File: src/rtl/addn_pipe_if.sv
// rtl/addn_pipe_if.sv - operand/result handshake bundle for addn_pipe; sub member only with ADDN_PIPE_SUB_EN
interface addn_pipe_if #(
    parameter int WIDTH = 16
);
    logic             in_valid;
    logic             in_ready;
    logic [WIDTH-1:0] a;
    logic [WIDTH-1:0] b;
    logic             c;
`ifdef ADDN_PIPE_SUB_EN
    logic             sub;
`endif
    logic             out_valid;
    logic             out_ready;
    logic [WIDTH-1:0] s;
    logic             co;
    logic             ovf;

    // producer/consumer side
    modport master (
`ifdef ADDN_PIPE_SUB_EN
        output sub,
`endif
        output in_valid, a, b, c, out_ready,
        input  in_ready, out_valid, s, co, ovf
    );

    // adder side
    modport slave (
`ifdef ADDN_PIPE_SUB_EN
        input  sub,
`endif
        input  in_valid, a, b, c, out_ready,
        output in_ready, out_valid, s, co, ovf
    );
endinterface

File: src/rtl/addn_pipe.sv
// rtl/addn_pipe.sv - pipelined WIDTH-bit adder, STAGE_W bits per stage; ADDN_PIPE_SUB_EN enables subtract mode
module addn_pipe #(
    parameter int WIDTH   = 16,
    parameter int STAGE_W = 4
) (
    input  logic       clk,
    input  logic       rst,
    addn_pipe_if.slave io
);
    localparam int STAGES = WIDTH / STAGE_W;
    localparam int LAST   = STAGES - 1;

    logic advance;
    logic msb_cin;
    logic ovf_q;

    // One global enable: the whole pipe holds while the result is blocked.
    assign advance     = ~(io.out_valid & ~io.out_ready);
    assign io.in_ready = advance;

    genvar k;
    generate
        for (k = 0; k < STAGES; k++) begin : g_stage
            localparam int SW = (k + 1) * STAGE_W;  // sum bits collected after this stage
            localparam int RW = WIDTH - SW;         // operand bits still waiting for later stages

            logic [STAGE_W-1:0] op_a;
            logic [STAGE_W-1:0] op_b;
            logic               cin;
            logic               v_in;
            logic [STAGE_W:0]   add;
            logic [SW-1:0]      s_d;
            logic [SW-1:0]      s_q;
            logic               vld_q;
            logic               cy_q;

            if (k == 0) begin : g_src
                assign op_a = io.a[STAGE_W-1:0];
`ifdef ADDN_PIPE_SUB_EN
                assign op_b = io.b[STAGE_W-1:0] ^ {STAGE_W{io.sub}};
                assign cin  = io.c ^ io.sub;
`else
                assign op_b = io.b[STAGE_W-1:0];
                assign cin  = io.c;
`endif
                assign v_in = io.in_valid;
                assign s_d  = add[STAGE_W-1:0];
            end else begin : g_src
                assign op_a = g_stage[k-1].g_skew.a_q[STAGE_W-1:0];
`ifdef ADDN_PIPE_SUB_EN
                assign op_b = g_stage[k-1].g_skew.b_q[STAGE_W-1:0]
                            ^ {STAGE_W{g_stage[k-1].g_skew.sub_q}};
`else
                assign op_b = g_stage[k-1].g_skew.b_q[STAGE_W-1:0];
`endif
                assign cin  = g_stage[k-1].cy_q;
                assign v_in = g_stage[k-1].vld_q;
                assign s_d  = {add[STAGE_W-1:0], g_stage[k-1].s_q};
            end

            assign add = {1'b0, op_a} + {1'b0, op_b} + {{STAGE_W{1'b0}}, cin};

            // Stage register: valid always tracks the slot, data only loads for valid slots
            // so the outputs stay at their reset value until a real result arrives.
            always_ff @(posedge clk or posedge rst) begin
                if (rst) begin
                    vld_q <= 1'b0;
                    cy_q  <= 1'b0;
                    s_q   <= '0;
                end else if (advance) begin
                    vld_q <= v_in;
                    if (v_in) begin
                        cy_q <= add[STAGE_W];
                        s_q  <= s_d;
                    end
                end
            end

            if (k < LAST) begin : g_skew
                logic [RW-1:0] a_d;
                logic [RW-1:0] b_d;
                logic [RW-1:0] a_q;
                logic [RW-1:0] b_q;
`ifdef ADDN_PIPE_SUB_EN
                logic          sub_d;
                logic          sub_q;
`endif
                if (k == 0) begin : g_in
                    assign a_d = io.a[WIDTH-1:SW];
                    assign b_d = io.b[WIDTH-1:SW];
`ifdef ADDN_PIPE_SUB_EN
                    assign sub_d = io.sub;
`endif
                end else begin : g_in
                    assign a_d = g_stage[k-1].g_skew.a_q[RW+STAGE_W-1:STAGE_W];
                    assign b_d = g_stage[k-1].g_skew.b_q[RW+STAGE_W-1:STAGE_W];
`ifdef ADDN_PIPE_SUB_EN
                    assign sub_d = g_stage[k-1].g_skew.sub_q;
`endif
                end

                // Skew register: carries the not-yet-added operand chunks with their slot
                always_ff @(posedge clk or posedge rst) begin
                    if (rst) begin
                        a_q <= '0;
                        b_q <= '0;
`ifdef ADDN_PIPE_SUB_EN
                        sub_q <= 1'b0;
`endif
                    end else if (advance && v_in) begin
                        a_q <= a_d;
                        b_q <= b_d;
`ifdef ADDN_PIPE_SUB_EN
                        sub_q <= sub_d;
`endif
                    end
                end
            end
        end
    endgenerate

    // Carry into the MSB recovered from the last chunk's sum and operand bits.
    assign msb_cin = g_stage[LAST].add[STAGE_W-1]
                   ^ g_stage[LAST].op_a[STAGE_W-1]
                   ^ g_stage[LAST].op_b[STAGE_W-1];

    // Overflow register, loaded alongside the last stage
    always_ff @(posedge clk or posedge rst) begin
        if (rst) begin
            ovf_q <= 1'b0;
        end else if (advance && g_stage[LAST].v_in) begin
            ovf_q <= msb_cin ^ g_stage[LAST].add[STAGE_W];
        end
    end

    assign io.out_valid = g_stage[LAST].vld_q;
    assign io.s         = g_stage[LAST].s_q;
    assign io.co        = g_stage[LAST].cy_q;
    assign io.ovf       = ovf_q;
endmodule

File: src/flat_wrapper.sv
// flat-port wrapper written by rule: the top's interface ports become plain ports
module addn_pipe_flat 
#(
    parameter int WIDTH   = 16,
    parameter int STAGE_W = 4
)
  (clk, rst, io_in_valid, io_a, io_b, io_c, io_out_ready, io_in_ready, io_out_valid, io_s, io_co, io_ovf);
  addn_pipe_if #(.WIDTH(WIDTH)) io_i ();
  input  logic clk;
  input  logic rst;
  input wire logic [$bits(io_i.in_valid)-1:0] io_in_valid;
  input wire logic [$bits(io_i.a)-1:0] io_a;
  input wire logic [$bits(io_i.b)-1:0] io_b;
  input wire logic [$bits(io_i.c)-1:0] io_c;
  input wire logic [$bits(io_i.out_ready)-1:0] io_out_ready;
  output wire logic [$bits(io_i.in_ready)-1:0] io_in_ready;
  output wire logic [$bits(io_i.out_valid)-1:0] io_out_valid;
  output wire logic [$bits(io_i.s)-1:0] io_s;
  output wire logic [$bits(io_i.co)-1:0] io_co;
  output wire logic [$bits(io_i.ovf)-1:0] io_ovf;
  assign io_i.in_valid = io_in_valid;
  assign io_i.a = io_a;
  assign io_i.b = io_b;
  assign io_i.c = io_c;
  assign io_i.out_ready = io_out_ready;
  assign io_in_ready = io_i.in_ready;
  assign io_out_valid = io_i.out_valid;
  assign io_s = io_i.s;
  assign io_co = io_i.co;
  assign io_ovf = io_i.ovf;
  addn_pipe #(.WIDTH(WIDTH), .STAGE_W(STAGE_W)) u_core (.clk(clk), .rst(rst), .io(io_i));
endmodule
File: config.mk
export PLATFORM = ihp-sg13g2
export DESIGN_NAME = addn_pipe_flat
export DESIGN_NICKNAME = d
export VERILOG_FILES = /design/src/rtl/addn_pipe_if.sv /design/src/rtl/addn_pipe.sv /design/src/flat_wrapper.sv
export SDC_FILE = /design/constraint.sdc
export NUM_CORES = 1
export LEC_CHECK = 0
export BUFFER_PORTS_ARGS = -buffer_cell sg13g2_buf_1
export CAP_MARGIN = 10
export CORE_MARGIN = 35
export CORE_UTILIZATION = 50
export DETAILED_ROUTE_END_ITERATION = 8
export PLACE_DENSITY = 0.73
export SLEW_MARGIN = 20
export SYNTH_ARGS = -nofsm -noshare
export SYNTH_HDL_FRONTEND = slang
export SYNTH_SLANG_ARGS = --single-unit
File: constraint.sdc
create_clock -name clk -period 2.2 [get_ports clk]
set_input_delay 0.22 -clock clk [delete_from_list [all_inputs] [get_ports clk]]
set_output_delay 0.22 -clock clk [all_outputs]
set_load 0.05 [all_outputs]
==> metrics, run 1 <==
status finished with violations; failing checks fanout limit; core area 0.0150 mm²; Residual DRC 0; TritonCTS buffer count 17; Detailed Place HPWL 9.79 mm; count leader, synth dfrbpq_1; Clock Latency Late Sink 340 ps; clock sink total 97; P per Cell Area 753 mW/mm²; unrepaired setup endpoints after global routing false; Routed WL 12.4 mm; hold_buf cts 0; share of layout cells above drive strength 1 6.32%; Least-Margin Pin Slew 252 ps; Initial Utilization 51.8%; cell taking the most area after synthesis dfrbpq_1; Critical Path Source Type register; largest cells by area after synthesis dfrbpq_1 61%, mux2_1 18%, o21ai_1 3.7%; CTS tree done; DR WL Metal4 237 µm; Worst setup startpoint u_core.io.out_valid; kind of critical path reg2reg; clock root cell buf_4; via count 2,637; Ant. Diodes 0; worst r2r path cells 6; top-area cell type share of the netlist area 61.0%; most used routing layer Metal2; Synthesized Nets 374; Post-synth top cells 97 x dfrbpq_1, 76 x mux2_1, 32 x o21ai_1; reg-to-reg startpoint u_core.io.out_valid; Metal2 GRT Util 10.9%; gpl congestion 0.495; I/O pin cnt 57; die height 195 µm; Max Clock Freq 720 MHz; placed inst area 0.00828 mm²; Avg Cell Area, Syn 23.1 µm²; slew margin rel. 90.0%; input/output buffers 56; final hold vios 0; Die Area 0.0379 mm²; fin crit share 63.1%; Final Slew Violations 0; Layout Nets 467; Crit path depth 6; quantity of gates resized following cts 0; Clock Pin Slew Worst Setup and Hold Paths 40 ps; Max stage delay on crit path 230 ps; global routing usage on Metal3 7.27%; main flop type after synthesis dfrbpq_1; Max FO, Critical Path 8; setup TNS 0 ps; P&R area growth vs syn 12.4%; Leak 445 nW; Vias per Instance 5.95; Filler cells 768; max-fanout violation count 1; first-pass GRT wire length 19.5 mm; final setup vio count 0; Post-Synthesis Cells 337; Hold Path Class in2reg; GR Util Metal4 0.146%; Crit path buffers/inverters 3; final hold slack 62.0 ps; GR Util All Layers 4.49%; Yosys reg bits 97; arrival time of the worst setup path 1620 ps; CP dominant cell by count buf_2; Metal3 wire length 5.40 mm; row cnt 32; Routed Metal2 length 6.70 mm; Routed Antenna Nets 0; MaxCap Viol Count 0; # Taps 0; Critical Path End u_core.g_stage[0].g_skew.a_q[2]; post-layout minimum cycle time 1390 ps; worst-path cell chain nand2b_1, buf_2, nand2_2, buf_2, buf_1, mux2_1; Worst path slowest cell buf_1; Top delay family on crit path buffers and inverters; Post-Layout Inst Area 0.00876 mm²; largest net degree at the start of global routing 17; GRT overflow 0; Setup crit end kind register; Ys Warns 1; Synth cell types 26; DR WL/cell 27.9 µm; Reg2Reg Setup Slack 810 ps; sequential fraction of the synthesis area 61.0%; DRT Pass-1 Iters 4; initial antenna violation count 0; skew final 3.72 ps; Mapped Area 0.00779 mm²; # H-tree levels 4; width of the die 195 µm; peak supply drop 0.0158 V; Post-CTS Setup Repair Bufs 0; CP required 2430 ps; Critical R2R Capture u_core.g_stage[0].g_skew.a_q[2]; vias in the first global route 2,898; DR iter-0 viols 97; Max Root-Sink Buffers 2
-- metrics by stage --
step / worst slack (ps) / utilization (%) / total power, mW / instances
after floorplan: 101 / - / 5.24 / 337
after global placement: 727 / 55.1 / 5.59 / 411
after detailed placement: 689 / 55.1 / 5.65 / 411
after CTS: 789 / 58.2 / 6.67 / 443
after global routing: 652 / 58.2 / 6.95 / 443
final: 811 / 58.2 / 6.60 / 443
-- layer usage --
layer | share of wire, % | up-vias
Metal1 | - | 1452
Metal2 | 54 | 1149
Metal3 | 44 | 34
Metal4 | 1.9 | 2
Metal5 | 0.15 | -
-- worst min-delay path by stage --
stage	depth (start not counted)	to	slack [ps]	from
global route	2	u_core.g_stage[0].g_skew.a_q[10]	30	io_a[14]
CTS	2	u_core.g_stage[0].g_skew.b_q[3]	50	io_b[7]
detailed placement	2	u_core.io.s[14]	270	u_core.io.s[14]
finish	2	u_core.g_stage[0].g_skew.b_q[10]	60	io_b[14]
floorplan	2	u_core.g_stage[0].s_q[0]	260	u_core.g_stage[0].s_q[0]
global placement	2	u_core.g_stage[2].s_q[11]	270	u_core.g_stage[2].s_q[11]
-- registers in the layout (all words and copies together), names as in the netlist, 3 cells and up --
| signal | cells |
|---|---|
| u_core.g_stage.s_q | 24 |
| u_core.g_stage.g_skew.b_q | 24 |
| u_core.g_stage.cy_q | 3 |
| u_core.io.s | 16 |
| u_core.g_stage.vld_q | 3 |
| u_core.g_stage.g_skew.a_q | 24 |
-- kinds of logic after synthesis --
group                     Yosys count  share of synthesized area [%]
DFF                                97                           61.0
and+or+nand+nor                    58                           6.27
muxes                              76                           17.7
buffers and inverters              22                           2.61
AOI/OAI and AO/OA                  53                           6.61
xor gates and xnor gates           31                           5.78
-- cell type report --
cell class	instances	area [µm²]	share of cell area (%)
Clock inverter	15	81.6	0.932
Timing Repair Buffer	86	631	7.21
Inverter	10	67.1	0.767
Multi-Input combinational cell	218	2830	32.3
Clock buffer	17	392	4.48
Sequential cell	97	4750	54.3
-- placed cells by master, fill, tap and decap left out --
master	instances
nand2b_1	2
o21ai_1	32
dfrbpq_1	97
nor2b_1	1
a221oi_1	1
and3_1	2
inv_2	1
nand3_1	4
nand4_1	4
nor2_1	9
inv_1	22
buf_1	82
mux2_1	76
buf_4	1
and2_1	1
or2_1	6
a21oi_2	1
xnor2_1	19
nand2_2	3
xor2_1	12
a21oi_1	9
a22oi_1	7
buf_8	16
buf_2	4
inv_4	2
a21o_1	3
nand2_1	25
or3_1	1
-- report_power, final --
part	total, mW	internal [mW]	switching, mW
sequential	3.78	3.43	0.348
combinational	1.81	0.889	0.919
clock	1.01	0.570	0.437
total	6.60	4.89	1.70
-- worst reg2reg max path: stages (launching register included) --
cell	delay (ps)
dfrbpq_1	180
nand2b_1	210
buf_2	180
nand2_2	100
buf_2	160
buf_1	230
mux2_1	210
Power figures use the tool's default switching activity.
==> run 2: changes to the inputs <==
--- a/config.mk
+++ b/config.mk
@@ -5,12 +5,13 @@
 export SDC_FILE = /design/constraint.sdc
 export NUM_CORES = 1
 export LEC_CHECK = 0
+export ABC_AREA = 1
 export BUFFER_PORTS_ARGS = -buffer_cell sg13g2_buf_1
 export CAP_MARGIN = 10
 export CORE_MARGIN = 35
 export CORE_UTILIZATION = 50
 export DETAILED_ROUTE_END_ITERATION = 8
-export PLACE_DENSITY = 0.73
+export PLACE_DENSITY = 0.7
 export SLEW_MARGIN = 20
 export SYNTH_ARGS = -nofsm -noshare
 export SYNTH_HDL_FRONTEND = slang
==> constraint.sdc (replaced) <==
create_clock -name clk -period 1.4 [get_ports clk]
set_input_delay 0.14 -clock clk [delete_from_list [all_inputs] [get_ports clk]]
set_output_delay 0.14 -clock clk [all_outputs]
set_load 0.05 [all_outputs]
==> run 2 against run 1 <==
The flow still finishes with violations (fanout limit). Synthesized cell count up 17%. Final cell count up 22%. Power grew 51%. Utilization increased by 2.3 points. Hold slack lost 29 ps. Synthesized area is 0.21% higher. Cell area rose by 4.3%. Flip-flop and latch count unchanged. Critical path type unchanged. Critical endpoint is now u_core.g_stage[2].g_skew.a_q[1]. Largest cell class unchanged.
==> metrics, run 2 <==
status finished with violations; failing checks fanout limit; Die Area 0.0380 mm² (+0.13%); Post-synth top cells 97 x dfrbpq_1, 49 x nand2_1, 45 x nor2_1; GR Util All Layers 4.28% (-0.20 points); Routed Metal2 length 6.37 mm (-5.0%); Setup crit end kind register; Max Root-Sink Buffers 2 (unchanged); hold_sp io_in_valid; Vias per Instance 5.24 (-12%); hold depth 3 (+1); fin crit share 78.7% (+16 points); placed inst area 0.00828 mm² (about the same); Residual DRC 0 (unchanged); final hold vios 0 (unchanged); core area 0.0151 mm² (+0.39%); Detailed Place HPWL 9.24 mm (-5.6%); post-layout minimum cycle time 1100 ps (-287 ps); DR WL Metal4 113 µm (-52%); Synth cell types 22 (-15%); Avg Cell Area, Syn 19.8 µm² (-15%); worst r2r path cells 6 (unchanged); Final Slew Violations 0 (unchanged); clock sink total 97 (unchanged); Routed WL 11.6 mm (-5.9%); Layout Nets 565 (+21%); I/O pin cnt 57 (unchanged); final setup vio count 0 (unchanged); vias in the first global route 3,015 (+4.0%); Max Clock Freq 908 MHz (+26%); Clock Latency Late Sink 340 ps (about the same); Post-Layout Inst Area 0.00913 mm² (+4.3%); input/output buffers 56 (unchanged); sequential fraction of the synthesis area 60.9% (-0.13 points); arrival time of the worst setup path 1310 ps (-310 ps); count leader, synth dfrbpq_1; top-area cell type share of the netlist area 60.9% (-0.13 points); reg-to-reg startpoint u_core.io.out_valid; largest cells by area after synthesis dfrbpq_1 61%, mux2_1 6.3%, a21oi_1 5.0%; width of the die 195 µm (about the same); skew final 2.99 ps (-0.722 ps); Yosys reg bits 97 (unchanged); uppermost layer routed Metal5; # H-tree levels 4 (unchanged); Clock Pin Slew Worst Setup and Hold Paths 40 ps (about the same); Post-Synthesis Cells 395 (+17%); Least-Margin Pin Slew 254 ps (+2.56 ps); Ant. Diodes 0 (unchanged); Critical R2R Capture u_core.g_stage[2].g_skew.a_q[1]; P&R area growth vs syn 17.0%; share of layout cells above drive strength 1 9.24% (+2.9 points); DR WL/cell 21.5 µm (-23%); Leak 429 nW (-3.6%); via count 2,834 (+7.5%); unrepaired setup endpoints after global routing false; quantity of gates resized following cts 0 (unchanged); commonest non-fill, non-tap cell in the layout buf_1; MaxCap Viol Count 0 (unchanged); cell taking the most area after synthesis dfrbpq_1; peak supply drop 0.0152 V (-3.8%); largest net degree at the start of global routing 17 (unchanged); initial antenna violation count 0 (unchanged); TritonCTS buffer count 17 (unchanged); Max FO, Critical Path 8 (unchanged); Metal3 wire length 5.13 mm (-4.9%); DR iter-0 viols 97 (unchanged); gpl congestion 0.503 (+1.7%); CP required 1610 ps (-820 ps); die height 195 µm (about the same); Routed Antenna Nets 0 (unchanged); Synthesized Nets 432 (+16%); Reg2Reg Setup Slack 300 ps (-510 ps); Post-CTS Setup Repair Bufs 0 (unchanged); P per Cell Area 1090 mW/mm² (+45%); slew margin rel. 89.9% (-0.10 points); Hold Path Class in2reg; Filler cells 792 (+3.1%); GRT overflow 0 (unchanged); largest registers u_core.g_stage.g_skew.a_q x24, u_core.g_stage.g_skew.b_q x24, u_core.g_stage.s_q x24; # Taps 0 (unchanged); row cnt 32 (unchanged); Mapped Area 0.00780 mm² (+0.21%); first-pass GRT wire length 18.8 mm (-3.8%); Ys Warns 1 (unchanged); DRT Pass-1 Iters 4 (unchanged); setup TNS 0 ps (unchanged); main flop type after synthesis dfrbpq_1; Initial Utilization 51.7% (-0.091 points); max-fanout violation count 1 (unchanged); kind of critical path reg2reg; CTS tree done; clock root cell buf_4; commonest cells after routing, fill and taps aside 100 x buf_1, 97 x dfrbpq_1, 49 x nand2_1, 47 x inv_1, 45 x nor2_1; Hold EP u_core.g_stage[0].g_skew.a_q[4]; Critical Path Source Type register
-- run 2: cell types whose count changed after synthesis, sizes merged, moves of 6 or more --
cell | previous run | this run
a21oi | 10 | 43
inv | 10 | 38
mux2 | 76 | 32
nand2 | 28 | 61
nand3 | 4 | 11
nor2 | 9 | 48
o21ai | 32 | 19
or2 | 6 | 0
xnor2 | 19 | 12
-- run 2: worst max path at each step --
stage / start / to / depth (start not counted)
CTS: u_core.io.out_valid / io_in_ready / 3
finish: u_core.io.out_valid / u_core.g_stage[2].g_skew.a_q[1] / 6
global placement: u_core.io.out_valid / u_core.g_stage[2].g_skew.b_q[1] / 6
global route: u_core.io.out_valid / u_core.g_stage[2].g_skew.a_q[1] / 6
floorplan: rst / u_core.g_stage[0].cy_q / 1
detailed placement: u_core.io.out_valid / u_core.g_stage[2].g_skew.a_q[1] / 6
-- run 2: cells by family after synthesis --
kind of cell	synth area share, %
flops	60.9
mux	7.56
xor+xnor	4.28
buf+inv	6.91
compound gates	7.62
simple gates	12.7
-- run 2: critical path, cell delays in order (launching register included) --
cell and delay [ps]:
dfrbpq_1 180, nor2b_2 110, nor2_1 220, buf_2 180, buf_1 150, nor2_1 70, a21oi_1 70
-- run 2: cell type report --
cell class | count | area (µm²) | area share (%)
Clock buffer | 17 | 392 | 4.29
Clock inverter | 15 | 81.6 | 0.894
Inverter | 38 | 221 | 2.42
Multi-Input combinational cell | 245 | 2510 | 27.5
Sequential cell | 97 | 4750 | 52.0
Timing Repair Buffer | 129 | 1170 | 12.8
-- run 2: stage by stage --
step / hold slack [ps] / cells / util (%) / setup WS, ps / total power, mW
2_1_floorplan: 254 / 395 / - / 204 / 7.95
5_1_grt: 6.27 / 541 / 60.5 / 193 / 10.6
3_5_place_dp: 283 / 486 / 54.9 / 289 / 8.47
6_report: 32.6 / 541 / 60.5 / 299 / 9.98
3_3_place_gp: 280 / 485 / 54.8 / 370 / 8.39
4_1_cts: 14.4 / 541 / 60.5 / 271 / 10.1
-- run 2: power by group --
| group | switching, mW | internal (mW) |
|---|---|---|
| Combinational | 1.61 | 1.13 |
| Clock | 0.663 | 0.895 |
| Sequential | 0.369 | 5.31 |
| Total | 2.64 | 7.34 |
-- run 2: what timing repair did --
action,CTS,global route
hold endpoints to repair,23,0
hold buffers,23,0
endpoints found under the setup margin,0,0
-- run 2: layer usage --
metal / up-vias / global-route usage [%]
Metal4: 4 / 0
Metal1: 1635 / -
Metal5: - / 0
Metal2: 1173 / 10.6
Metal3: 22 / 6.89
==> run 3: changes to the inputs <==
==> constraint.sdc (replaced) <==
create_clock -name clk -period 1.2 [get_ports clk]
set_input_delay 0.12 -clock clk [delete_from_list [all_inputs] [get_ports clk]]
set_output_delay 0.12 -clock clk [all_outputs]
set_load 0.05 [all_outputs]
==> run 3 against run 2 <==
The flow still finishes with violations (fanout limit). Via count increased by 0.11%. Clock power increased by 17%. Die area unchanged. Non-clock buffer count unchanged. First-iteration DRC count increased by 21%. Cell area about the same. Flip-flop and latch count unchanged. Register-to-register slack got worse by 120 ps. Sequential share of layout area about the same. Critical path type is now reg2out. Highest routed layer is now Metal4.
==> metrics, run 3 (synthesis results as in run 2) <==
clock sink total 97 (unchanged); # H-tree levels 4 (unchanged); hold depth 3 (unchanged); I/O pin cnt 57 (unchanged); Max Clock Freq 933 MHz; P per Cell Area 1280 mW/mm² (+17%); final hold vios 0 (unchanged); Final Slew Violations 0 (unchanged); vias in the first global route 3,032 (+0.56%); fin crit share 89.3%; Residual DRC 0 (unchanged); initial antenna violation count 0 (unchanged); setup ws final 128 ps (-171 ps); Routed Antenna Nets 0 (unchanged); Initial Utilization 51.7% (unchanged); CTS tree done; Clock Pin Slew Worst Setup and Hold Paths 40 ps (about the same); share of layout cells above drive strength 1 9.61% (+0.37 points); worst-path cell chain nor2b_2, inv_4, buf_1; Detailed Place HPWL 9.35 mm (+1.2%); Reg area 0.00475 mm² (unchanged); Routed WL 11.9 mm (+2.6%); Layout Nets 565 (unchanged); status finished with violations; Critical Path Source Type register; Hold Path Class in2reg; TritonCTS buffer count 17 (unchanged); clock root cell buf_4; Setup crit end kind output pin; slew margin rel. 90.4% (+0.53 points); area of the multi-input gates 0.00251 mm² (unchanged); width of the die 195 µm (unchanged); Max FO, Critical Path 6 (-2); commonest cells after routing, fill and taps aside 97 x buf_1, 97 x dfrbpq_1, 49 x nand2_1, 47 x inv_1, 45 x nor2_1; P&R area growth vs syn 17.0% (about the same); MaxCap Viol Count 0 (unchanged); DRT Pass-1 Iters 4 (unchanged); GR Util All Layers 4.36% (+0.080 points); Clock Latency Late Sink 340 ps (about the same); # Taps 0 (unchanged); Ant. Diodes 0 (unchanged); Post-CTS Setup Repair Bufs 0 (unchanged); input/output buffers 56 (unchanged); kind of critical path reg2out; GRT overflow 0 (unchanged); DR WL/cell 22.1 µm (+2.6%); Leak 429 nW (+0.19%); largest registers u_core.g_stage.g_skew.a_q x24, u_core.g_stage.g_skew.b_q x24, u_core.g_stage.s_q x24; final setup vio count 0 (unchanged); worst r2r path cells 5 (-1); Max Root-Sink Buffers 2 (unchanged); unrepaired setup endpoints after global routing false; Worst path slowest cell buf_1; skew final 11.9 ps (+8.86 ps); Least-Margin Pin Slew 241 ps (-13.3 ps); DR iter-0 viols 117 (+21%); peak supply drop 0.0164 V (+8.4%); via count 2,837 (+0.11%); arrival time of the worst setup path 950 ps (-360 ps); largest net degree at the start of global routing 17 (unchanged); die height 195 µm (unchanged); first-pass GRT wire length 19.1 mm (+1.8%); row cnt 32 (unchanged); post-layout minimum cycle time 1070 ps; Max stage delay on crit path 200 ps (-20 ps); failing checks fanout limit; gpl congestion 0.503 (-0.18%); setup TNS 0 ps (unchanged); max-fanout violation count 1 (unchanged); CP required 1080 ps (-530 ps); post-place setup slack 174 ps (-114 ps); final hold slack 35.6 ps (+3.01 ps); core area 0.0151 mm² (unchanged); Die Area 0.0380 mm² (unchanged); Filler cells 774 (-2.3%); Vias per Instance 5.24 (+0.11%)
-- run 3: cell count changes in the layout (fill, tap and decap cells not counted) --
cell,delta
buf_1,-3
buf_2,+2
buf_4,+1
buf_8,-1
dlygate4sd3_1,+1
-- run 3: worst paths after layout --
kind | end | slack [ps] | start
setup / recovery | io_in_ready | 130 | u_core.io.out_valid
hold / removal | u_core.g_stage[0].cy_q | 40 | io_b[3]
setup reg to reg | u_core.g_stage[0].g_skew.b_q[9] | 180 | u_core.io.out_valid
hold reg to reg | u_core.io.co | 290 | u_core.io.co
min in group asynchronous | u_core.io.s[14] | 140 | rst
max in group asynchronous | u_core.g_stage[1].s_q[7] | 730 | rst
-- run 3: final cells by class --
class / count / area share, %
Inverter: 38 / 2.42
Timing Repair Buffer: 129 / 12.9
Clock buffer: 17 / 4.29
Clock inverter: 15 / 0.894
Multi-Input combinational cell: 245 / 27.5
Sequential cell: 97 / 52.0
-- run 3: critical path, delay by kind of cell, from the launching register on --
kind          cells  cell delay [ps]
buf+inv           2              260
flops             1              180
simple gates      1              170
-- run 3: per-stage QoR --
stage	cell area, µm²	instances	util, %	power, mW
2_1_floorplan	7810	395	-	9.27
3_3_place_gp	8270	485	54.8	9.78
3_5_place_dp	8270	485	54.8	9.90
4_1_cts	9130	541	60.5	11.8
5_1_grt	9130	541	60.5	12.3
6_report	9130	541	60.5	11.7
-- run 3: power by group --
group / internal, mW / switching, mW
Clock: 1.04 / 0.787
Combinational: 1.31 / 1.90
Sequential: 6.20 / 0.439
Total: 8.55 / 3.13
-- run 3: layer usage --
| layer | track usage [%] | up-vias | routed length [µm] |
|---|---|---|---|
| Metal1 | - | 1637 | - |
| Metal4 | 0 | 0 | 62 |
| Metal2 | 10.8 | 1188 | 6630 |
| Metal3 | 7.03 | 12 | 5240 |
| Metal5 | 0 | - | 0 |
-- run 3: what timing repair did --
item,CTS,global route
hold buffers,24,0
endpoints found under the hold margin,24,0
gates resized for setup,0,0
